This design was run with modified .lib files in place of the original ASAP7 PDK's. Gate delays, capacitances and power were changed (see the excerpt below), so these are not the results of the original ASAP7. The PDK's .lef, .gds and wire RC files are unchanged.

===== src/rtl/pipe_skid_buffer.sv =====
// Valid/ready pipeline stage with a two-entry skid buffer, sync flush and a saturating stall counter.
// Latency: a word accepted on an edge is presented on out_data right after that edge.
// Backpressure: in_ready and out_valid decode only the state register, so out_ready never reaches in_ready combinationally.
module pipe_skid_buffer #(
    parameter int N           = 32,
    parameter int STALL_CNT_W = 16
) (
    input  logic                   clk,
    input  logic                   rst_n,
    input  logic                   flush,
    input  logic                   in_valid,
    output logic                   in_ready,
    input  logic [N-1:0]           in_data,
    output logic                   out_valid,
    input  logic                   out_ready,
    output logic [N-1:0]           out_data,
    output logic [1:0]             occupancy,
    output logic [STALL_CNT_W-1:0] stall_count
);

    localparam logic [1:0] EMPTY = 2'd0;
    localparam logic [1:0] BUSY  = 2'd1;
    localparam logic [1:0] FULL  = 2'd2;

    localparam logic [STALL_CNT_W-1:0] CNT_MAX = '1;

    logic [1:0]             state_q;
    logic [1:0]             state_nxt;
    logic [N-1:0]           m_q;
    logic [N-1:0]           m_nxt;
    logic [N-1:0]           s_q;
    logic [N-1:0]           s_nxt;
    logic [STALL_CNT_W-1:0] stall_q;
    logic                   in_xfer;
    logic                   out_xfer;

    assign in_ready    = (state_q != FULL);
    assign out_valid   = (state_q != EMPTY);
    assign occupancy   = state_q;
    assign out_data    = m_q;
    assign stall_count = stall_q;

    assign in_xfer  = in_valid && in_ready;
    assign out_xfer = out_valid && out_ready;

    always_comb begin
        state_nxt = state_q;
        m_nxt     = m_q;
        s_nxt     = s_q;
        if (flush) begin
            // Squash wins over any pending load; a downstream take this cycle still completes.
            state_nxt = EMPTY;
            m_nxt     = '0;
            s_nxt     = '0;
        end else begin
            case (state_q)
                EMPTY: begin
                    if (in_xfer) begin
                        m_nxt     = in_data;
                        state_nxt = BUSY;
                    end
                end
                BUSY: begin
                    if (in_xfer && out_xfer) begin
                        m_nxt = in_data;
                    end else if (in_xfer) begin
                        s_nxt     = in_data;
                        state_nxt = FULL;
                    end else if (out_xfer) begin
                        state_nxt = EMPTY;
                    end
                end
                FULL: begin
                    if (out_xfer) begin
                        m_nxt     = s_q;
                        state_nxt = BUSY;
                    end
                end
                default: begin
                    state_nxt = EMPTY;
                end
            endcase
        end
    end

    always_ff @(posedge clk or negedge rst_n) begin
        if (!rst_n) begin
            state_q <= EMPTY;
            m_q     <= '0;
            s_q     <= '0;
        end else begin
            state_q <= state_nxt;
            m_q     <= m_nxt;
            s_q     <= s_nxt;
        end
    end

    // Performance counter survives flush; only reset clears it.
    always_ff @(posedge clk or negedge rst_n) begin
        if (!rst_n) begin
            stall_q <= '0;
        end else if (out_valid && !out_ready && (stall_q != CNT_MAX)) begin
            stall_q <= stall_q + 1'b1;
        end
    end

endmodule


===== config.mk =====
export PLATFORM = asap7
export DESIGN_NAME = pipe_skid_buffer
export DESIGN_NICKNAME = d
export VERILOG_FILES = /design/src/rtl/pipe_skid_buffer.sv
export SDC_FILE = /design/constraint.sdc
export NUM_CORES = 1
export LEC_CHECK = 0
export ABC_AREA = 1
export BC_NLDM_LIB_FILES = /design/modified/asap7sc7p5t_AO_RVT_FF_nldm_211120.lib /design/modified/asap7sc7p5t_INVBUF_RVT_FF_nldm_220122.lib /design/modified/asap7sc7p5t_OA_RVT_FF_nldm_211120.lib /design/modified/asap7sc7p5t_SIMPLE_RVT_FF_nldm_211120.lib /design/modified/asap7sc7p5t_SEQ_RVT_FF_nldm_220123.lib
export BUFFER_PORTS_ARGS = -buffer_cell BUFx2_ASAP7_75t_R
export CAP_MARGIN = 20
export CORE_MARGIN = 1
export CORE_UTILIZATION = 43
export CORNER = BC
export CTS_BUF_LIST = BUFx16f_ASAP7_75t_R
export CTS_CLUSTER_DIAMETER = 5
export CTS_CLUSTER_SIZE = 8
export DETAILED_ROUTE_END_ITERATION = 8
export GPL_TIMING_DRIVEN = 0
export PLACE_DENSITY = 0.67
export SKIP_CTS_REPAIR_TIMING = 1
export SLEW_MARGIN = 5
export SYNTH_ARGS = -nofsm -noshare
export SYNTH_HDL_FRONTEND = slang
export SYNTH_SLANG_ARGS = --single-unit

===== constraint.sdc =====
# times in ps, capacitances in fF
create_clock -name clk -period 330 [get_ports clk]
set_input_delay 49.5 -clock clk [delete_from_list [all_inputs] [get_ports clk]]
set_output_delay 49.5 -clock clk [all_outputs]
set_load 2 [all_outputs]

===== asap7_excerpts/config.mk =====
# Excerpt of asap7/config.mk
# The design's config.mk overrides what is set with ?=.
export DONT_USE_CELLS          = *x1p*_ASAP7* *xp*_ASAP7*
export DONT_USE_CELLS          += SDF* ICG*
export IO_PLACER_H             ?= M4
export IO_PLACER_V             ?= M5
export MIN_ROUTING_LAYER       ?= M2
export MIN_CLK_ROUTING_LAYER   ?= M4
export MAX_ROUTING_LAYER       ?= M7

===== asap7_excerpts/tech.lef =====
# Excerpt of asap7/lef/asap7_tech_1x_201209.lef
LAYER M2
  TYPE ROUTING ;
  DIRECTION HORIZONTAL ;
  WIDTH 0.018 ;
  PITCH 0.045 0.036 ;
END M2
LAYER M3
  TYPE ROUTING ;
  DIRECTION VERTICAL ;
  PITCH 0.036 ;
  WIDTH 0.018 ;
END M3
LAYER M4
  TYPE ROUTING ;
  DIRECTION HORIZONTAL ;
  PITCH 0.048 ;
  WIDTH 0.024 ;
END M4
LAYER M5
  TYPE ROUTING ;
  DIRECTION VERTICAL ;
  PITCH 0.048 ;
  WIDTH 0.024 ;
END M5
LAYER M6
  TYPE ROUTING ;
  DIRECTION HORIZONTAL ;
  PITCH 0.064 ;
  WIDTH 0.032 ;
END M6
LAYER M7
  TYPE ROUTING ;
  DIRECTION VERTICAL ;
  PITCH 0.064 ;
  WIDTH 0.032 ;
  TYPE ROUTING ;
  DIRECTION VERTICAL ;
END M7
# Excerpt of asap7/lef/asap7sc7p5t_28_R_1x_220121a.lef
SITE asap7sc7p5t
  CLASS CORE ;
  SIZE 0.054 BY 0.270 ;
END asap7sc7p5t

===== asap7_excerpts/setRC.tcl =====
# Excerpt of asap7/setRC.tcl
# Resistance in kohm and capacitance in fF, per um of wire. Final timing uses extracted values instead.
set_layer_rc -layer M2 -resistance 4.62311E-02 -capacitance 1.84542E-01
set_layer_rc -layer M3 -resistance 3.63251E-02 -capacitance 1.53955E-01
set_layer_rc -layer M4 -resistance 2.03083E-02 -capacitance 1.89434E-01
set_layer_rc -layer M5 -resistance 1.93005E-02 -capacitance 1.71593E-01
set_layer_rc -layer M6 -resistance 1.18619E-02 -capacitance 1.76146E-01
set_layer_rc -layer M7 -resistance 1.25311E-02 -capacitance 1.47030E-01
set_wire_rc -signal -resistance 3.23151E-02 -capacitance 1.73323E-01
set_wire_rc -clock -resistance 5.13971E-02 -capacitance 1.44549E-01

===== asap7_excerpts/modified/cells.lib =====
/* Modified .lib (not the original ASAP7 values) */
/* Excerpt of the modified library that the flow read. It holds, for a selection of cell families,
   the type with the most total area after synthesis of the first run. Some cells of the worst setup
   path after layout of the first run are included. Some of that path's arcs have their delay table,
   with only the index points near the path's slews and loads. Further tables are examples, with
   their first few index points only. Units and nominal conditions, the same in each file, are given
   once. Other cells, attributes and tables are omitted. */
/* /design/modified/asap7sc7p5t_AO_RVT_FF_nldm_211120.lib (modified) */
library (asap7sc7p5t_AO_RVT_FF_nldm_211120) {
  delay_model : table_lookup;
  capacitive_load_unit (1,ff);
  leakage_power_unit : "1pW";
  time_unit : "1ps";
  voltage_unit : "1V";
  input_threshold_pct_fall : 50;
  input_threshold_pct_rise : 50;
  nom_voltage : 0.77;
  output_threshold_pct_fall : 50;
  output_threshold_pct_rise : 50;
  slew_lower_threshold_pct_fall : 10;
  slew_lower_threshold_pct_rise : 10;
  slew_upper_threshold_pct_fall : 90;
  slew_upper_threshold_pct_rise : 90;
  lu_table_template (delay_template_7x7_x1) {
    variable_1 : input_net_transition;
    variable_2 : total_output_net_capacitance;
  }
  power_lut_template (power_template_7x7_x1) {
    variable_1 : input_transition_time;
    variable_2 : total_output_net_capacitance;
  }
  cell (AO32x1_ASAP7_75t_R) {
    area : 0.11664;
    leakage_power () {
      value : 88.3437;
    }
    pin (Y) {
      direction : output;
      function : "(A1 * A2 * A3) + (B1 * B2)";
      timing () {
        related_pin : "A1";
        timing_sense : positive_unate;
        timing_type : combinational;
        cell_rise (delay_template_7x7_x1) {
          index_1 ("5, 10");
          index_2 ("0.72, 1.44");
          values ( \
            "20.7352, 24.0443", \
            "22.4095, 25.7113" \
          );
        }
      }
      internal_power () {
        related_pin : "B2";
        when : "(!A1 * !A2 * !A3 * B1)";
        rise_power (power_template_7x7_x1) {
          index_1 ("5, 10");
          index_2 ("0.72, 1.44");
          values ( \
            "0.265459, 0.275116", \
            "0.257905, 0.266887" \
          );
        }
      }
    }
    pin (A1) {
      direction : input;
      capacitance : 0.706035;
    }
    pin (A2) {
      direction : input;
      capacitance : 0.596566;
    }
    pin (A3) {
      direction : input;
      capacitance : 0.657159;
    }
    pin (B1) {
      direction : input;
      capacitance : 0.617104;
    }
    pin (B2) {
      direction : input;
      capacitance : 0.562723;
    }
  }
}
/* /design/modified/asap7sc7p5t_INVBUF_RVT_FF_nldm_220122.lib (modified) */
library (asap7sc7p5t_INVBUF_RVT_FF_nldm_211120) {
  lu_table_template (delay_template_7x7_x1) {
    variable_1 : input_net_transition;
    variable_2 : total_output_net_capacitance;
  }
  cell (BUFx12f_ASAP7_75t_R) {
    area : 0.26244;
    pin (Y) {
      direction : output;
      function : "A";
      timing () {
        related_pin : "A";
        timing_sense : positive_unate;
        timing_type : combinational;
        cell_fall (delay_template_7x7_x1) {
          index_1 ("10, 20");
          index_2 ("5.76, 11.52");
          values ( \
            "24.3844, 27.4613", \
            "29.6819, 32.7825" \
          );
        }
      }
    }
    pin (A) {
      direction : input;
      capacitance : 2.73184;
    }
  }
  cell (BUFx2_ASAP7_75t_R) {
    area : 0.0729;
    leakage_power () {
      value : 122.64;
    }
    pin (Y) {
      direction : output;
      function : "A";
    }
    pin (A) {
      direction : input;
      capacitance : 0.605894;
    }
  }
  cell (BUFx6f_ASAP7_75t_R) {
    area : 0.1458;
    pin (Y) {
      direction : output;
      function : "A";
      timing () {
        related_pin : "A";
        timing_sense : positive_unate;
        timing_type : combinational;
        cell_rise (delay_template_7x7_x1) {
          index_1 ("5, 10");
          index_2 ("2.88, 5.76");
          values ( \
            "19.6761, 22.6658", \
            "22.4492, 25.4237" \
          );
        }
      }
    }
    pin (A) {
      direction : input;
      capacitance : 1.39982;
    }
  }
  cell (INVx1_ASAP7_75t_R) {
    area : 0.04374;
    leakage_power () {
      value : 29.3546;
    }
    pin (Y) {
      direction : output;
      function : "!A";
    }
    pin (A) {
      direction : input;
      capacitance : 0.902505;
    }
  }
  cell (INVx3_ASAP7_75t_R) {
    area : 0.0729;
    pin (Y) {
      direction : output;
      function : "!A";
      timing () {
        related_pin : "A";
        timing_sense : negative_unate;
        timing_type : combinational;
        cell_rise (delay_template_7x7_x1) {
          index_1 ("40, 80, 160");
          index_2 ("1.44, 2.88, 5.76");
          values ( \
            "11.1994, 14.8134, 20.4091", \
            "15.1239, 19.8906, 27.453", \
            "20.9538, 27.2521, 37.2495" \
          );
        }
      }
    }
    pin (A) {
      direction : input;
      capacitance : 2.58647;
    }
  }
  cell (INVx4_ASAP7_75t_R) {
    area : 0.08748;
    pin (Y) {
      direction : output;
      function : "!A";
      timing () {
        related_pin : "A";
        timing_sense : negative_unate;
        timing_type : combinational;
        cell_rise (delay_template_7x7_x1) {
          index_1 ("10, 20");
          index_2 ("2.88, 5.76");
          values ( \
            "7.45646, 10.1346", \
            "9.78957, 13.2903" \
          );
        }
      }
    }
    pin (A) {
      direction : input;
      capacitance : 3.42316;
    }
  }
}
/* /design/modified/asap7sc7p5t_OA_RVT_FF_nldm_211120.lib (modified) */
library (asap7sc7p5t_OA_RVT_FF_nldm_211120) {
  lu_table_template (delay_template_7x7_x1) {
    variable_1 : input_net_transition;
    variable_2 : total_output_net_capacitance;
  }
  power_lut_template (power_template_7x7_x1) {
    variable_1 : input_transition_time;
    variable_2 : total_output_net_capacitance;
  }
  cell (OAI21x1_ASAP7_75t_R) {
    area : 0.11664;
    leakage_power () {
      value : 116.3;
    }
    pin (Y) {
      direction : output;
      function : "(!A1 * !A2) + (!B)";
      timing () {
        related_pin : "A1";
        timing_sense : negative_unate;
        timing_type : combinational;
        cell_rise (delay_template_7x7_x1) {
          index_1 ("5, 10, 20");
          index_2 ("0.72, 1.44, 2.88");
          values ( \
            "10.5975, 13.2607, 18.4133", \
            "12.69, 15.3114, 20.4798", \
            "16.1822, 19.4246, 24.9609" \
          );
        }
      }
      internal_power () {
        related_pin : "B";
        when : "(!A1 * A2)";
        rise_power (power_template_7x7_x1) {
          index_1 ("5, 10");
          index_2 ("0.72, 1.44");
          values ( \
            "0.58283, 0.5941", \
            "0.569329, 0.576129" \
          );
        }
      }
    }
    pin (A1) {
      direction : input;
      capacitance : 1.26399;
    }
    pin (A2) {
      direction : input;
      capacitance : 1.1005;
    }
    pin (B) {
      direction : input;
      capacitance : 1.40647;
    }
  }
}
/* /design/modified/asap7sc7p5t_SIMPLE_RVT_FF_nldm_211120.lib (modified) */
library (asap7sc7p5t_SIMPLE_RVT_FF_nldm_250407) {
  lu_table_template (delay_template_7x7) {
    variable_1 : input_net_transition;
    variable_2 : total_output_net_capacitance;
  }
  cell (AND2x2_ASAP7_75t_R) {
    area : 0.08748;
    cell_leakage_power : 120.634;
    leakage_power () {
      value : 120.634;
    }
    pin (Y) {
      direction : output;
      function : "(A * B)";
      timing () {
        related_pin : "A";
        timing_sense : positive_unate;
        timing_type : combinational;
        cell_rise (delay_template_7x7) {
          index_1 ("5, 10, 20");
          index_2 ("1.44, 2.88, 5.76");
          values ( \
            "14.8064, 17.3417, 21.7151", \
            "15.7947, 18.3276, 22.6952", \
            "17.5584, 20.1048, 24.4853" \
          );
        }
      }
    }
    pin (A) {
      direction : input;
      capacitance : 0.735185;
    }
    pin (B) {
      direction : input;
      capacitance : 0.750114;
    }
  }
  cell (NAND2x1_ASAP7_75t_R) {
    area : 0.08748;
    cell_leakage_power : 113.185;
    leakage_power () {
      value : 113.185;
    }
    pin (Y) {
      direction : output;
      function : "(!A) + (!B)";
      timing () {
        related_pin : "A";
        timing_sense : negative_unate;
        timing_type : combinational;
        cell_rise (delay_template_7x7) {
          index_1 ("5, 10, 20");
          index_2 ("0.72, 1.44, 2.88");
          values ( \
            "9.92632, 12.4892, 17.4711", \
            "12.0243, 14.6025, 19.6183", \
            "15.7367, 18.8044, 24.0179" \
          );
        }
      }
    }
    pin (A) {
      direction : input;
      capacitance : 1.13293;
    }
    pin (B) {
      direction : input;
      capacitance : 1.13458;
    }
  }
  cell (NOR2x1_ASAP7_75t_R) {
    area : 0.08748;
    cell_leakage_power : 42.6618;
    leakage_power () {
      value : 42.6618;
    }
    pin (Y) {
      direction : output;
      function : "(!A * !B)";
    }
    pin (A) {
      direction : input;
      capacitance : 1.29643;
    }
    pin (B) {
      direction : input;
      capacitance : 1.31399;
    }
  }
  cell (NOR2x2_ASAP7_75t_R) {
    area : 0.1458;
    pin (Y) {
      direction : output;
      function : "(!A * !B)";
      timing () {
        related_pin : "B";
        timing_sense : negative_unate;
        timing_type : combinational;
        cell_fall (delay_template_7x7) {
          index_1 ("10, 20, 40, 80");
          index_2 ("1.44, 2.88, 5.76");
          values ( \
            "8.50433, 10.8403, 14.9999", \
            "10.5433, 13.6325, 18.5812", \
            "13.2713, 17.2871, 23.7568", \
            "16.9004, 22.1757, 30.7071" \
          );
        }
      }
    }
    pin (A) {
      direction : input;
      capacitance : 2.50889;
    }
    pin (B) {
      direction : input;
      capacitance : 2.64963;
    }
  }
  cell (OR4x1_ASAP7_75t_R) {
    area : 0.10206;
    cell_leakage_power : 62.8269;
    leakage_power () {
      value : 62.8269;
    }
    pin (Y) {
      direction : output;
      function : "(A) + (B) + (C) + (D)";
      timing () {
        related_pin : "A";
        timing_sense : positive_unate;
        timing_type : combinational;
        cell_rise (delay_template_7x7) {
          index_1 ("5, 10");
          index_2 ("0.72, 1.44, 2.88");
          values ( \
            "13.0898, 15.7925, 20.8612", \
            "14.9601, 17.6661, 22.7496" \
          );
        }
      }
    }
    pin (A) {
      direction : input;
      capacitance : 0.716054;
    }
    pin (B) {
      direction : input;
      capacitance : 0.668873;
    }
    pin (C) {
      direction : input;
      capacitance : 0.667444;
    }
    pin (D) {
      direction : input;
      capacitance : 0.687183;
    }
  }
  cell (TIEHIx1_ASAP7_75t_R) {
    area : 0.04374;
    cell_leakage_power : 0.882143;
    leakage_power () {
      value : 0.882143;
    }
    pin (H) {
      direction : output;
      function : "1";
    }
  }
  cell (XOR2x2_ASAP7_75t_R) {
    area : 0.16038;
    cell_leakage_power : 146.68;
    leakage_power () {
      value : 146.68;
    }
    pin (Y) {
      direction : output;
      function : "(A * !B) + (!A * B)";
      timing () {
        related_pin : "A";
        timing_sense : non_unate;
        timing_type : combinational;
        cell_rise (delay_template_7x7) {
          index_1 ("5, 10");
          index_2 ("1.44, 2.88, 5.76");
          values ( \
            "26.7568, 29.7514, 34.849", \
            "28.4565, 31.4558, 36.5524" \
          );
        }
      }
    }
    pin (A) {
      direction : input;
      capacitance : 1.09541;
    }
    pin (B) {
      direction : input;
      capacitance : 1.18991;
    }
  }
}
/* /design/modified/asap7sc7p5t_SEQ_RVT_FF_nldm_220123.lib (modified) */
library (asap7sc7p5t_SEQ_RVT_FF_nldm_220123) {
  lu_table_template (delay_template_7x7) {
    variable_1 : input_net_transition;
    variable_2 : total_output_net_capacitance;
  }
  power_lut_template (passive_power_template_7x1) {
    variable_1 : input_transition_time;
  }
  cell (DFFASRHQNx1_ASAP7_75t_R) {
    area : 0.37908;
    leakage_power () {
      value : 217.365;
    }
    pin (QN) {
      direction : output;
      function : "IQN";
      timing () {
        related_pin : "CLK";
        timing_sense : non_unate;
        timing_type : rising_edge;
        cell_fall (delay_template_7x7) {
          index_1 ("5, 10, 20, 40");
          index_2 ("5.76, 11.52");
          values ( \
            "96.9906, 123.712", \
            "99.6308, 126.351", \
            "104.456, 131.172", \
            "111.586, 138.318" \
          );
        }
      }
    }
    pin (CLK) {
      direction : input;
      capacitance : 0.709444;
      internal_power () {
        when : "(!D * !RESETN * !SETN * !QN)";
        rise_power (passive_power_template_7x1) {
          index_1 ("5, 10, 20");
          values ( \
            "0.424815, 0.418668, 0.412714" \
          );
        }
      }
    }
    pin (D) {
      direction : input;
      capacitance : 0.879035;
    }
    pin (RESETN) {
      direction : input;
      capacitance : 1.1321;
    }
    pin (SETN) {
      direction : input;
      capacitance : 1.64189;
    }
    ff (IQN,IQNN) {
      clear : "!SETN";
      clocked_on : "CLK";
      next_state : "!D";
      preset : "!RESETN";
    }
  }
}

Results with the modified .lib:
Word level (Yosys, flattened, before mapping). Cells that the tools add are included.

Bits in registers: 82. Logic and storage cells: 44. Input port bits: 37. Output and inout port bits: 52.

Reduce and logical (&&, ||, !) cells: 14. $add $sub $neg: 1. Equality and inequality tests: 10. Muxes and demuxes: 15.

Operator list (number): $mux W32 (7); $pmux W32 S3 (1); $add A16 B1 Y16 const B (1); $ne A16 B16 Y1 const B (1); $mux W2 (6); $ne A3 B3 Y1 const B (4); $reduce_and A4 Y1 (2); $pmux W2 S3 (1); $reduce_bool A2 Y1 (3); $logic_and A1 B1 Y1 (5); $ne A2 B2 Y1 const B (2); $ne A4 B4 Y1 const B (1); $reduce_bool A4 Y1 (1); $reduce_and A3 Y1 (1); $eq A2 B1 Y1 const B (1); $eq A2 B2 Y1 const B (1); $logic_not A2 Y1 (1); $logic_not A1 Y1 (1).

Logic depth before layout (Yosys ltp). Gate-level depths: netlist of the first run.

Word-level depth: 7. Gate-level depth with buffers: 8. Mapped depth without buffers: 6.

Worst setup path after synthesis of the first run. Ideal clock, no wire load.

Kind: flip-flop to flip-flop. Start: register state_q[0], in the netlist occupancy[0]. End: register m_q[18], in the netlist out_data[18]. Buffers on the path: 3. Setup time: 26.9 ps. Setup slack: 0.8 ps. Clock period less this slack: 329.2 ps. Data arrival time: 302.3 ps. Required time: 303.1 ps. Stages on the path, launching flop included: 9. Cell sequence: DFFASRHQNx1 > INVx3 > NOR2x1 > AO22x1 > BUFx6f > OR2x6 > BUFx12f > BUFx12f > OAI21x1.

Cells in the longest elaborated chain, start to end: 5. Elaborated cells on any way between the ends: 15. Classes of those cells: eq/ne: 6; mux: 2; reduce/logical: 7.

RTL lines: start: declaration (line 27) `logic [1:0] state_q;`; start signal: assignment (line 92) `state_q <= state_nxt;`; $ne A2 B2 Y1 or $reduce_bool A2 Y1 (tied branches) (line 37, 38); $logic_and A1 B1 Y1, on equally long branches (line 43, 44); $logic_and A1 B1 Y1 (line 64) `if (in_xfer && out_xfer) begin`; $ne A3 B3 Y1 (no source line); $reduce_and A4 Y1 (no source line); end signal: assignment (line 93) `m_q <= m_nxt;`; end: declaration (line 29) `logic [N-1:0] m_q;`.

Several ways; a longest one is shown, not always the timed one. A chain may end at the register's enable or synchronous reset.

Final worst setup path of the first run.
Start: register state_q[0], in the netlist occupancy[0]. End: output port in_ready.

Cells in the longest elaborated chain, start to end: 1.

RTL lines: $ne A2 B2 Y1 (line 37) `assign in_ready = (state_q != FULL);`; end: declaration (line 12) `output logic in_ready,`.

No other way between the ends.

Cells and area after synthesis of the first run, for the excerpt's cell types.
Instances and area: DFFASRHQNx1 (number 82, area 31.085 um^2); OAI21x1 (number 112, area 13.064 um^2); AO32x1 (number 32, area 3.732 um^2); INVx1 (number 85, area 3.718 um^2); XOR2x2 (number 14, area 2.245 um^2); NAND2x1 (number 22, area 1.925 um^2); BUFx2 (number 24, area 1.750 um^2); BUFx12f (number 4, area 1.050 um^2); NOR2x1 (number 11, area 0.962 um^2); AND2x2 (number 8, area 0.700 um^2); BUFx6f (number 3, area 0.437 um^2); OR4x1 (number 2, area 0.204 um^2); NOR2x2 (number 1, area 0.146 um^2); INVx3 (number 1, area 0.073 um^2); TIEHIx1 (number 1, area 0.044 um^2); other types (12) (number 54, area 5.380 um^2); total (number 456, area 66.514 um^2).

Slew, load and delay along the final worst setup path of the first run. Extracted parasitics: loads include the wires, and delays are computed at the effective capacitance, not at the whole load.

Kind: flip-flop to output port. Clock arrival at the launching flip-flop: 69.5 ps.

Arcs: DFFASRHQNx1 (pins CLK -> QN, edge in and out rise -> fall, input wire delay 0.0 ps, input transition 18.1 ps, fanout 5, load capacitance 6.47 fF, arc delay 106.6 ps); INVx3 (pins A -> Y, edge in and out fall -> rise, input wire delay 0.4 ps, input transition 77.6 ps, fanout 3, load capacitance 3.96 fF, arc delay 22.2 ps); NOR2x2 (pins B -> Y, edge in and out rise -> fall, input wire delay 0.3 ps, input transition 28.3 ps, fanout 4, load capacitance 3.46 fF, arc delay 16.2 ps); BUFx6f (pins A -> Y, edge in and out fall -> fall, input wire delay 0.3 ps, input transition 30.7 ps, fanout 4, load capacitance 5.61 fF, arc delay 35.5 ps); BUFx12f (pins A -> Y, edge in and out fall -> fall, input wire delay 1.4 ps, input transition 16.8 ps, fanout 5, load capacitance 7.16 fF, arc delay 28.3 ps); INVx4 (pins A -> Y, edge in and out fall -> rise, input wire delay 1.4 ps, input transition 14.1 ps, fanout 1, load capacitance 1.75 fF, arc delay 7.2 ps); BUFx6f (pins A -> Y, edge in and out rise -> rise, input wire delay 0.2 ps, input transition 7.9 ps, fanout 1, load capacitance 2.10 fF, arc delay 20.4 ps).

Data arrival time: 310.2 ps. Required time: 280.5 ps. Setup slack: -29.7 ps.

Results with the modified .lib:
==> impl.org, run 1 <==
** Worst setup path
- The worst setup path is captured at a primary output.
- Among cell families on the critical path, the largest total delay comes from buffers and inverters.
- STA classifies the critical path startpoint as a register.
- The signal on the critical path passes through INVx3, NOR2x2, BUFx6f, BUFx12f, INVx4, BUFx6f.
- Worst path max stage delay :: 107 ps
- Data on the critical path arrives at its endpoint at 310 ps.
- Critical Path Slowest Stage Cell :: DFFASRHQNx1_ASAP7_75t_R
- Critical Path Fanout Max :: 5
- Data on the critical path is required at its endpoint by 281 ps.
- Critical path's most frequent cell :: BUFx6f_ASAP7_75t_R
- Worst path bufs/invs :: 5
- WS Path Type :: register to primary output

** Placed design
- Placer's final routability congestion estimate :: 0.548
- Once detailed placement completed, the half-perimeter wirelength came to 1.03 mm.
- Input and output buffers added on the ports amount to 87.

** Outcome
- The run finished, with violations left.
- Failing checks :: negative setup slack

** Timing
- Headroom to the max-slew limit came out at 61.7%.
- Final Slew Violations :: 0
- Final hold violation count :: 0
- Across the routed clock network, the largest skew measured is 5.26 ps.
- Number of setup violations in the final report :: 31
- Min Tclk post-route :: 360 ps
- Of the available clock period, the critical path in the final layout requires 109%.
- Summed over all failing endpoints, the final setup total negative slack is -354 ps.
- Final setup slack of the worst path :: -29.7 ps
- Maximum clock frequency :: 2780 MHz
- Worst-margin pin slew :: 123 ps
- Setup repair after global routing could not meet its margin everywhere.

** Final layout
- Combined area of the multi-input logic cells :: 27.9 um2
- The final layout contains 708 nets.
- Across the whole layout, storage elements account for 31.1 um2.
- Share of post-route cells with drive strength above 1 :: 30.6%
- Filler Cells Inserted :: 833
- Area Overhead vs Synth :: 29.8%
- N_diodes :: 0

** Detailed routing
- After detailed routing, the number of remaining DRC violations is 0.
- The final layout contains routed wiring with a total length of 1.38 mm.
- Before antenna repair, the detailed router went through 4 iterations.
- After detailed routing, the average wire length per cell comes to 1.80 um.
- The routed layout has 4834 vias.
- Number of vias per cell after detailed routing :: 6.31
- Violation count after the first detailed-routing iteration :: 109
- The count of nets left with antenna violations once routing finished came out at 0.

** Die
- In this run the vertical extent of the chip is 14.4 um.
- The initial utilization of the core area, before any placement, comes to 44.3%.
- Standard-cell row count :: 45
- 89 I/O pins were placed.
- Area of the die :: 208 um2
- In this run the standard cell core region covers 150 um2.
- In this run the horizontal extent of the chip is 14.4 um.

** Synthesis
- In this run, synthesis produced a sequential element count of 82.
- Summed over all instances, the cell type with the most area after synthesis is DFFASRHQNx1_ASAP7_75t_R.
- Synth cell types :: 27
- Sequential-to-total area share from yosys stat :: 46.7%
- Primary flip-flop cell chosen by synthesis mapping :: DFFASRHQNx1_ASAP7_75t_R
- The share of synthesized area in the top cell type comes to 46.7%.
- After synthesis, the most frequently instantiated cells are 112 x OAI21x1_ASAP7_75t_R, 85 x INVx1_ASAP7_75t_R, 82 x DFFASRHQNx1_ASAP7_75t_R.
- By area the synthesized netlist is led by DFFASRHQNx1_ASAP7_75t_R 47%, OAI21x1_ASAP7_75t_R 20%, AO32x1_ASAP7_75t_R 5.6%.
- In this run the mean area of a mapped cell was 0.146 um2.
- Post-synthesis instance area :: 66.5 um2
- Of all flip-flops after synthesis, the portion carrying an async set or reset was 100%.
- For this run, the number of Yosys warnings is 1.
- Gate count after technology mapping :: 456
- Most numerous cell in the Yosys netlist :: OAI21x1_ASAP7_75t_R

** Clock network
- Buffers inserted during clock tree synthesis total 9.
- TritonCTS built the clock tree.
- Clock-pin slew on the worst setup and hold paths :: 19 ps
- In this run the deepest clock path goes through 2 buffers.
- CTS H-Tree Depth :: 3
- The clock reaches the later pin of the worst-skew pair after 73 ps.
- Root Buffer :: BUFx16f_ASAP7_75t_R
- Clk sink count :: 82

** Power
- Reported net switching power :: 0.422 mW
- Power Internal :: 1.10 mW
- Static leakage :: 52.5 nW
- VDD sags by at most 0.00558 V.
- Clk pwr share :: 45.7%
- The share of total power dissipated in combinational logic is 27.8%.
- The completed layout was analyzed and its total power is 1.52 mW.
- Power density over the cells :: 17600 nW/um2
- Switching share of power :: 27.7%
- Share of power burned in registers :: 26.4%

** Global route
- The first global-routing pass estimated 2.19 mm of wire.
- After global routing the overflow that remains totals 0.
- Global router's overall resource usage :: 8.29%
- Maximum number of pins on one net before global-route repair :: 34
- Via count of the first global-routing pass :: 4555

** Job
- Number of violations of the max-capacitance limit :: 0

** Min path
- Class of the tightest hold or removal check :: primary input to register
## final timing paths
check,slack [ps],cells past startpoint,from,to
max,-30,6,occupancy[0],in_ready
min in group asynchronous,8,2,rst_n,out_data[11]
min,3,2,in_data[23],s_q[23]
max in group asynchronous,154,4,rst_n,s_q[22]
min reg2reg,69,1,stall_count[15],stall_count[15]
max reg2reg,-13,8,occupancy[0],out_data[26]
## metal layers
metal,wire [um],GRT usage [%],part of all wire [%],vias up
M3,681,16.0,49,279
M6,0,0,0,0
M5,58,3.77,4.2,0
M2,513,18.2,37,2635
M7,0,0,0,-
M1,-,-,-,1856
M4,123,2.96,8.9,64
## layout by cell type, fill, tap and decap left out, types with 2 or more instances in the layout
master and count:
BUFx2_ASAP7_75t_R 130, AO32x1_ASAP7_75t_R 32, NAND3x1_ASAP7_75t_R 3, INVx2_ASAP7_75t_R 5
AND3x1_ASAP7_75t_R 6, NAND2x1_ASAP7_75t_R 22, TIEHIx1_ASAP7_75t_R 82, OR4x1_ASAP7_75t_R 2
OAI21x1_ASAP7_75t_R 112, INVx1_ASAP7_75t_R 84, DFFASRHQNx1_ASAP7_75t_R 82, AO21x1_ASAP7_75t_R 32
BUFx3_ASAP7_75t_R 16, BUFx16f_ASAP7_75t_R 12, XOR2x2_ASAP7_75t_R 14, BUFx12f_ASAP7_75t_R 5
INVx4_ASAP7_75t_R 2, NOR2x1_ASAP7_75t_R 10, NOR2x2_ASAP7_75t_R 2, AND2x2_ASAP7_75t_R 8
BUFx6f_ASAP7_75t_R 5
## cell type report
| type | count | share of cell area [%] |
|---|---|---|
| plain buffers | 35 | 4.56 |
| well taps | 90 | 3.04 |
| multi-input cells | 250 | 32.3 |
| clock buffers | 10 | 3.71 |
| flip-flops and latches | 82 | 36.0 |
| repair buffers | 124 | 11.3 |
| inverters | 87 | 4.56 |
| clock inverters | 6 | 0.439 |
| tie cells | 82 | 4.15 |
## cell families after synthesis
kind of cell / Yosys count / share of synthesized area (%)
AO/OA/AOI/OAI: 181 / 30.5
buffers and inverters: 123 / 11.4
other: 1 / 0.0658
AND/OR/NAND/NOR: 54 / 7.69
flip-flops: 82 / 46.7
XOR/XNOR: 15 / 3.62
## registers in the layout, indices dropped and copies added, names as in the netlist
name / flops
s_q: 32
occupancy: 2
stall_count: 16
out_data: 32
## power by group through the flow
| stage | combinational [mW] | sequential (mW) | clock (mW) |
|---|---|---|---|
| after floorplan | 0.277 | 0.411 | 0 |
| after global placement | 0.379 | 0.414 | 0 |
| after detailed placement | 0.389 | 0.413 | 0 |
| after CTS | 0.389 | 0.404 | 0.700 |
| after global routing | 0.440 | 0.404 | 0.715 |
| final | 0.424 | 0.402 | 0.696 |
## per-stage QoR
stage / cells / area (um2) / worst slack [ps] / util [%] / hold WS, ps
6_report: 766 / 86.4 / -29.7 / 57.5 / 2.77
2_1_floorplan: 537 / 70.1 / 0.841 / - / 20.4
5_1_grt: 766 / 86.4 / -40.8 / 57.5 / 0.189
3_3_place_gp: 714 / 79.0 / -18.7 / 52.6 / 66.9
4_1_cts: 732 / 83.3 / -103 / 55.4 / -10.7
3_5_place_dp: 716 / 79.7 / -20.5 / 53.0 / 68.2
(Power assumes the default switching activity.)
==> run 2, diff against run 1 <==
--- a/config.mk
+++ b/config.mk
@@ -18,5 +18,5 @@
 export DETAILED_ROUTE_END_ITERATION = 8
 export GPL_TIMING_DRIVEN = 0
-export PLACE_DENSITY = 0.67
+export PLACE_DENSITY = 0.64
 export SKIP_CTS_REPAIR_TIMING = 1
 export SLEW_MARGIN = 5
==> constraint.sdc (replaced) <==
# times in ps, capacitances in fF
create_clock -name clk -period 360 [get_ports clk]
set_input_delay 54 -clock clk [delete_from_list [all_inputs] [get_ports clk]]
set_output_delay 54 -clock clk [all_outputs]
set_load 1 [all_outputs]
Results with the modified .lib:
==> impl.org, run 2 (same netlist as run 1, synthesis figures left out) <==
** Clock network
- Clk sink count :: 82 (unchanged)
- CTS H-Tree Depth :: 3 (unchanged)
- The number of CTS-inserted buffers is 9 (unchanged).
- The number of buffers on the longest clock path is 2 (unchanged).
- The root buffer cell is BUFx16f_ASAP7_75t_R (unchanged).
- The clock latency of the later-clocked register in the worst-skew pair was 71 ps (was 73 ps).
- The clock tree from TritonCTS is built (unchanged).
- Clock-pin slew on the worst setup and hold paths :: 19 ps (about the same)

** Final layout
- Non-Filler Instances :: 747 (was 766)
- Area used by sequential logic in the layout :: 31.1 um2 (unchanged)
- N_diodes :: 0 (unchanged)
- The area added between synthesis and finish is 28.1% (was 29.8%).
- Most common cell after layout, fill and taps aside :: OAI21x1_ASAP7_75t_R (was BUFx2_ASAP7_75t_R)
- Top library cells by usage in the layout, fill and taps aside: 112 x OAI21x1_ASAP7_75t_R, 109 x BUFx2_ASAP7_75t_R, 87 x INVx1_ASAP7_75t_R (was 130 x BUFx2_ASAP7_75t_R, 112 x OAI21x1_ASAP7_75t_R, 84 x INVx1_ASAP7_75t_R).
- The number of nets at the end of the flow came to 689 (was 708).
- Share of post-route cells with drive strength above 1 :: 28.2% (was 30.6%)
- Filler Cells Inserted :: 818 (was 833)
- Post-layout utilization of the core :: 56.7% (was 57.5%)
- The area taken by multi-input logic gates is 27.9 um2 (unchanged).

** Die
- Horizontal die dimension :: 14.4 um (unchanged)
- Die span in y :: 14.4 um (unchanged)
- Starting density of the core :: 44.3% (unchanged)
- The I/O pin count is 89 (unchanged).
- The floorplan core area is 150 um2 (unchanged).
- Standard-cell row count :: 45 (unchanged)
- Area of the die :: 208 um2 (unchanged)

** Timing
- Based on the critical path, the design can be clocked at up to 2820 MHz.
- Share of the clock period used by the worst path :: 98.5%
- Min Tclk post-route :: 354 ps
- Relative slew slack :: 69.8% (was 61.7%)
- Worst-margin pin slew :: 96.6 ps (was 123 ps)
- Layout Skew :: 5.17 ps (was 5.26 ps)
- Unrepaired setup endpoints after global routing :: yes (unchanged)
- The max-slew violation total from the final report is 0 (unchanged).
- The count of final setup violators is 0 (was 31).
- The final setup TNS came to 0 ps (was -354 ps).
- The number of hold violations in the final report is 0 (unchanged).

** Worst setup path
- The endpoint of the most critical register-to-register path is out_data[27] (was out_data[26]).
- Type of element launching the critical path :: register (unchanged)
- The startpoint-to-endpoint class of the critical path is register to primary output (unchanged).
- The highest net fanout along the worst path was 6 (was 5).
- Reg2reg start :: occupancy[0] (unchanged)
- The path depth of the worst reg2reg path was 7 (was 8).
- The kind of end point of the critical path was a primary output (unchanged).
- Arrival time at the worst endpoint :: 300 ps (was 310 ps)
- The worst reg-to-reg setup slack came to 13 ps (was -13 ps).
- The critical path required time came to 306 ps (was 281 ps).

** Detailed routing
- The antenna violation net count after detailed routing came to 0 (unchanged).
- Number of remaining DRC errors :: 0 (unchanged)
- The count of routing violations after the opening detailed-route iteration was 77 (was 109).
- The total wirelength of the detailed-routed design is 1.40 mm (was 1.38 mm).
- The average routed wire per standard cell came to 1.87 um (was 1.80 um).
- The via density per instance came to 6.44 (was 6.31).
- The via count was 4810 (was 4834).
- Detail Route M3 WL :: 673 um (was 681 um)
- The routed length on M2 came to 534 um (was 513 um).
- 1st-pass router iterations :: 3 (was 4)
- The routed wire length on M4 was 119 um (was 123 um).

** Placed design
- Placer's final routability congestion estimate :: 0.546 (was 0.548)
- The placed cell count was 716 (unchanged).
- The placed wire-length estimate after detailed placement was 1.02 mm (was 1.03 mm).
- Port Buf Inserts :: 87 (unchanged)

** Outcome
- Result of the run :: complete, no violations (was complete, but fails checks)

** Global route
- Overflow after GRT :: 0 (unchanged)
- The pin count of the biggest net entering global routing is 33 (was 34).
- First-pass GRT wire length :: 2.25 mm (was 2.19 mm)
- Global router's overall resource usage :: 8.43% (was 8.29%)
- The via count of the first global-routing pass is 4557 (was 4555).

** Power
- Power density over the cells :: 16000 nW/um2 (was 17600 nW/um2)
- The worst voltage drop across the vdd grid is 0.00568 V (was 0.00558 V).
- Static leakage :: 51.8 nW (was 52.5 nW)

** Min path
- End point of the most critical hold path :: s_q[28] (was s_q[23])
- Hold depth :: 2 (unchanged)
- Worst hold start :: in_data[28] (was in_data[23])
- The class of the worst hold path was primary input to register (unchanged).

** Job
- Number of violations of the max-capacitance limit :: 0 (unchanged)
[run 2: changes by cell type in the layout (fill, tap and decap cells not counted), moves of 2 or more]
cell                 before  now
BUFx12f_ASAP7_75t_R       5    7
BUFx2_ASAP7_75t_R       130  109
INVx4_ASAP7_75t_R         2    0
INVx1_ASAP7_75t_R        84   87
[run 2: routing by layer]
layer,GRT usage [%],part of all wire [%]
M7,0,0
M6,0,0
M5,3.50,5.0
M4,2.81,8.5
M3,16.4,48
M2,18.8,38
[run 2: cell type report]
class / count / area share (%)
flip-flops and latches: 82 / 36.5
multi-input cells: 250 / 32.7
repair buffers: 105 / 10.5
inverters: 87 / 4.59
plain buffers: 35 / 4.30
tie cells: 82 / 4.21
clock buffers: 10 / 3.77
well taps: 90 / 3.08
clock inverters: 6 / 0.359
[run 2: worst max-delay path by stage]
stage,from,to,slack [ps],cells after the start
after floorplan,occupancy[0],out_data[18],34,8
after global placement,occupancy[0],in_ready,9,6
after detailed placement,occupancy[0],in_ready,8,6
after CTS,occupancy[0],in_ready,-74,6
after global routing,occupancy[0],in_ready,-6,6
final,occupancy[0],in_ready,6,6
[run 2: through the flow]
step                      cell area [um2]  power [mW]  hold slack [ps]  worst slack (ps)
final                                85.2        1.36             4.10              5.57
after global routing                 85.2        1.40             1.58             -6.08
after CTS                            83.2        1.35            -11.7             -74.1
after detailed placement             79.7       0.724             67.5              8.45
after global placement               79.0       0.717             66.9              9.23
after floorplan                      70.1       0.620             24.9              34.2
[run 2: where the power goes]
group / switching, mW / internal [mW]
Sequential: 0.0253 / 0.344
Combinational: 0.164 / 0.201
Clock: 0.178 / 0.452
Total: 0.368 / 0.997
[run 2: worst max-delay path: stages, from the launching register on]
cell and delay [ps]:
DFFASRHQNx1_ASAP7_75t_R 102, INVx3_ASAP7_75t_R 20, NOR2x2_ASAP7_75t_R 16, BUFx6f_ASAP7_75t_R 35, BUFx12f_ASAP7_75t_R 27, INVx2_ASAP7_75t_R 7
BUFx3_ASAP7_75t_R 21
==> run 3, diff against run 2 <==
Settings changed: REMOVE_ABC_BUFFERS from default to 1.
Results with the modified .lib:
==> impl.org, run 3 (same netlist as run 1, synthesis figures left out) <==
** Die
- Starting density of the core :: 44.3% (unchanged)
- Number of ports placed on the die boundary :: 89 (unchanged)
- Horizontal die dimension :: 14.4 um (unchanged)
- The floorplan core area was 150 um2 (unchanged).
- Area of the die :: 208 um2 (unchanged)
- Die span in y :: 14.4 um (unchanged)
- The number of placement rows is 45 (unchanged).

** Worst setup path
- The largest delay contributor family on the critical path is flip-flops (was buffers and inverters).
- The kind of end point of the critical path is a primary output (unchanged).
- The critical path required time came to 306 ps (about the same).
- The highest net fanout along the worst path came to 9 (was 6).
- The cell with the largest stage delay on the worst path was DFFASRHQNx1_ASAP7_75t_R (unchanged).
- Crit-path cells: INVx3, NOR2x2, BUFx12f, INVx1, BUFx2 (was INVx3, NOR2x2, BUFx6f, BUFx12f, INVx2, BUFx3).
- WS Path Type :: register to primary output (unchanged)
- The startpoint class of the critical path is a register (unchanged).
- Worst path bufs/invs :: 4 (was 5)
- Arrival time at the worst endpoint :: 296 ps (was 300 ps)
- The maximum cell stage delay along the critical path came to 102 ps (about the same).

** Job
- The max capacitance violation total was 0 (unchanged).

** Final layout
- The share of cells above drive strength 1 came to 26.8% (was 28.2%).
- Top library cells by usage in the layout, fill and taps aside: 112 x OAI21x1_ASAP7_75t_R, 88 x BUFx2_ASAP7_75t_R, 86 x INVx1_ASAP7_75t_R (was 112 x OAI21x1_ASAP7_75t_R, 109 x BUFx2_ASAP7_75t_R, 87 x INVx1_ASAP7_75t_R).
- The number of antenna repair diodes is 0 (unchanged).
- Number of nets in the layout :: 674 (was 689)
- Final standard cell area without fillers :: 83.6 um2 (was 85.2 um2)
- The sequential cell area in the final layout was 31.1 um2 (unchanged).
- The area taken by multi-input logic gates was 28.2 um2 (was 27.9 um2).
- The area added between synthesis and finish is 25.8% (was 28.1%).
- The fill cell instance count of the final layout came to 838 (was 818).
- The most frequent standard cell in the layout excluding fill and tap cells is OAI21x1_ASAP7_75t_R (unchanged).

** Timing
- Unrepaired setup endpoints after global routing :: no (was yes)
- The final setup TNS came to 0 ps (unchanged).
- The achievable clock frequency is 2860 MHz (was 2820 MHz).
- The max-slew violation total from the final report is 0 (unchanged).
- Layout Skew :: 4.27 ps (was 5.17 ps)
- The count of final setup violators is 0 (unchanged).
- Post-route worst hold slack :: 5.24 ps (was 4.10 ps)
- The number of hold violations in the final report was 0 (unchanged).
- The slew at the pin closest to its max-slew limit was 118 ps (was 96.6 ps).
- Relative slew slack :: 63.0% (was 69.8%)
- Share of the clock period used by the worst path :: 97.3% (was 98.5%)
- The minimum clock period after layout came to 350 ps (was 354 ps).

** Placed design
- The total of buffers placed on input and output ports was 88 (was 87).
- The placer congestion estimate is 0.517 (was 0.546).
- Placed cell area :: 77.7 um2 (was 79.7 um2)
- HPWL reported at the end of detailed placement :: 894 um (was 1.02 mm)

** Detailed routing
- Violation count after the first detailed-routing iteration :: 71 (was 77)
- The number of optimization iterations in the first detailed-route pass is 4 (was 3).
- Final Routed Wirelength :: 1.34 mm (was 1.40 mm)
- Post-DR wirelength/cell :: 1.83 um (was 1.87 um)
- Routed vias :: 4688 (was 4810)
- Number of remaining DRC errors :: 0 (unchanged)
- Number of nets with antenna violations after routing :: 0 (unchanged)
- The via density per instance is 6.40 (was 6.44).

** Clock network
- The CTS H-tree depth is 3 (unchanged).
- TritonCTS clock tree :: built (unchanged)
- Total clock buffers created by CTS :: 9 (unchanged)
- The clock latency of the later-clocked register in the worst-skew pair is 71 ps (about the same).
- Maximum count of clock buffers along a single path :: 2 (unchanged)
- Clock-pin slew on the worst setup and hold paths :: 18 ps (was 19 ps)
- The CTS sink count was 82 (unchanged).
- Root Buffer :: BUFx16f_ASAP7_75t_R (unchanged)

** Power
- The power density over the cells was 15900 nW/um2 (was 16000 nW/um2).
- Static leakage :: 50.1 nW (was 51.8 nW)
- IR Drop Worst-Case VDD :: 0.00605 V (was 0.00568 V)
- The total power consumption of the routed design came to 1.33 mW (was 1.36 mW).

** Global route
- The most heavily used metal layer in global routing is M3 (was M2).
- M3 usage in global routing :: 16.1% (was 16.4%)
- The M4 layer usage reported by global route is 3.15% (was 2.81%).
- Via count of the first global-routing pass :: 4380 (was 4557)
- Global router's overall resource usage :: 7.69% (was 8.43%)
- First-pass GRT wire length :: 2.06 mm (was 2.25 mm)
- The remaining global-route overflow came to 0 (unchanged).
- The pin count of the biggest net entering global routing was 35 (was 33).
- M2 demand-to-capacity share in global routing :: 15.4% (was 18.8%)

** Min path
- Class of the tightest hold or removal check :: primary input to register (unchanged)

** Outcome
- Result of the run: complete, no violations (unchanged).
## run 3: cell types whose count changed in the layout (fill, tap and decap cells not counted), moves of 2 or more
| cell | delta |
|---|---|
| BUFx12f_ASAP7_75t_R | -6 |
| BUFx2_ASAP7_75t_R | -21 |
| BUFx3_ASAP7_75t_R | +6 |
| INVx4_ASAP7_75t_R | +2 |
## run 3: final timing paths
kind / startpoint / end / slack [ps] / cells past startpoint
worst min register to register: stall_count[15] / stall_count[15] / 67 / 1
worst min-delay path: in_data[31] / s_q[31] / 5 / 2
min in group asynchronous: rst_n / out_data[3] / 13 / 2
worst max-delay path: occupancy[0] / in_ready / 10 / 5
max in group asynchronous: rst_n / s_q[19] / 241 / 3
worst max register to register: occupancy[0] / stall_count[3] / 11 / 8
## run 3: where the power goes
group	leakage [nW]	total (mW)	switching, mW	internal [mW]
clock network	4.39	0.598	0.185	0.412
logic	35.9	0.369	0.168	0.201
registers	9.84	0.367	0.0226	0.344
## run 3: per-layer routing
layer	routed length, um	part of all wire, %
M2	471	35
M3	678	51
M4	138	10
M5	53	4.0
M6	0	0
M7	0	0
## run 3: layout make-up
class / count / share of cell area [%]
multi-input cells: 252 / 33.7
inverters: 87 / 4.65
clock inverters: 7 / 0.540
repair buffers: 123 / 13.1
well taps: 90 / 3.14
flip-flops and latches: 82 / 37.2
clock buffers: 9 / 3.45
tie cells: 82 / 4.29
## run 3: worst register-to-register path: stages (launching register included)
cell                     delay [ps]
DFFASRHQNx1_ASAP7_75t_R         102
BUFx3_ASAP7_75t_R                49
AND2x2_ASAP7_75t_R               22
NOR2x1_ASAP7_75t_R               13
OAI21x1_ASAP7_75t_R              38
BUFx6f_ASAP7_75t_R               45
BUFx6f_ASAP7_75t_R               35
NAND2x1_ASAP7_75t_R              21
OAI21x1_ASAP7_75t_R              16
## run 3: stage by stage
stage,std cells,setup slack (ps),utilization (%)
final,732,9.80,55.7
after global placement,679,-372,50.2
after global routing,732,1.43,55.7
after floorplan,501,-296,-
after CTS,704,-87.7,53.9
after detailed placement,688,-81.7,51.7
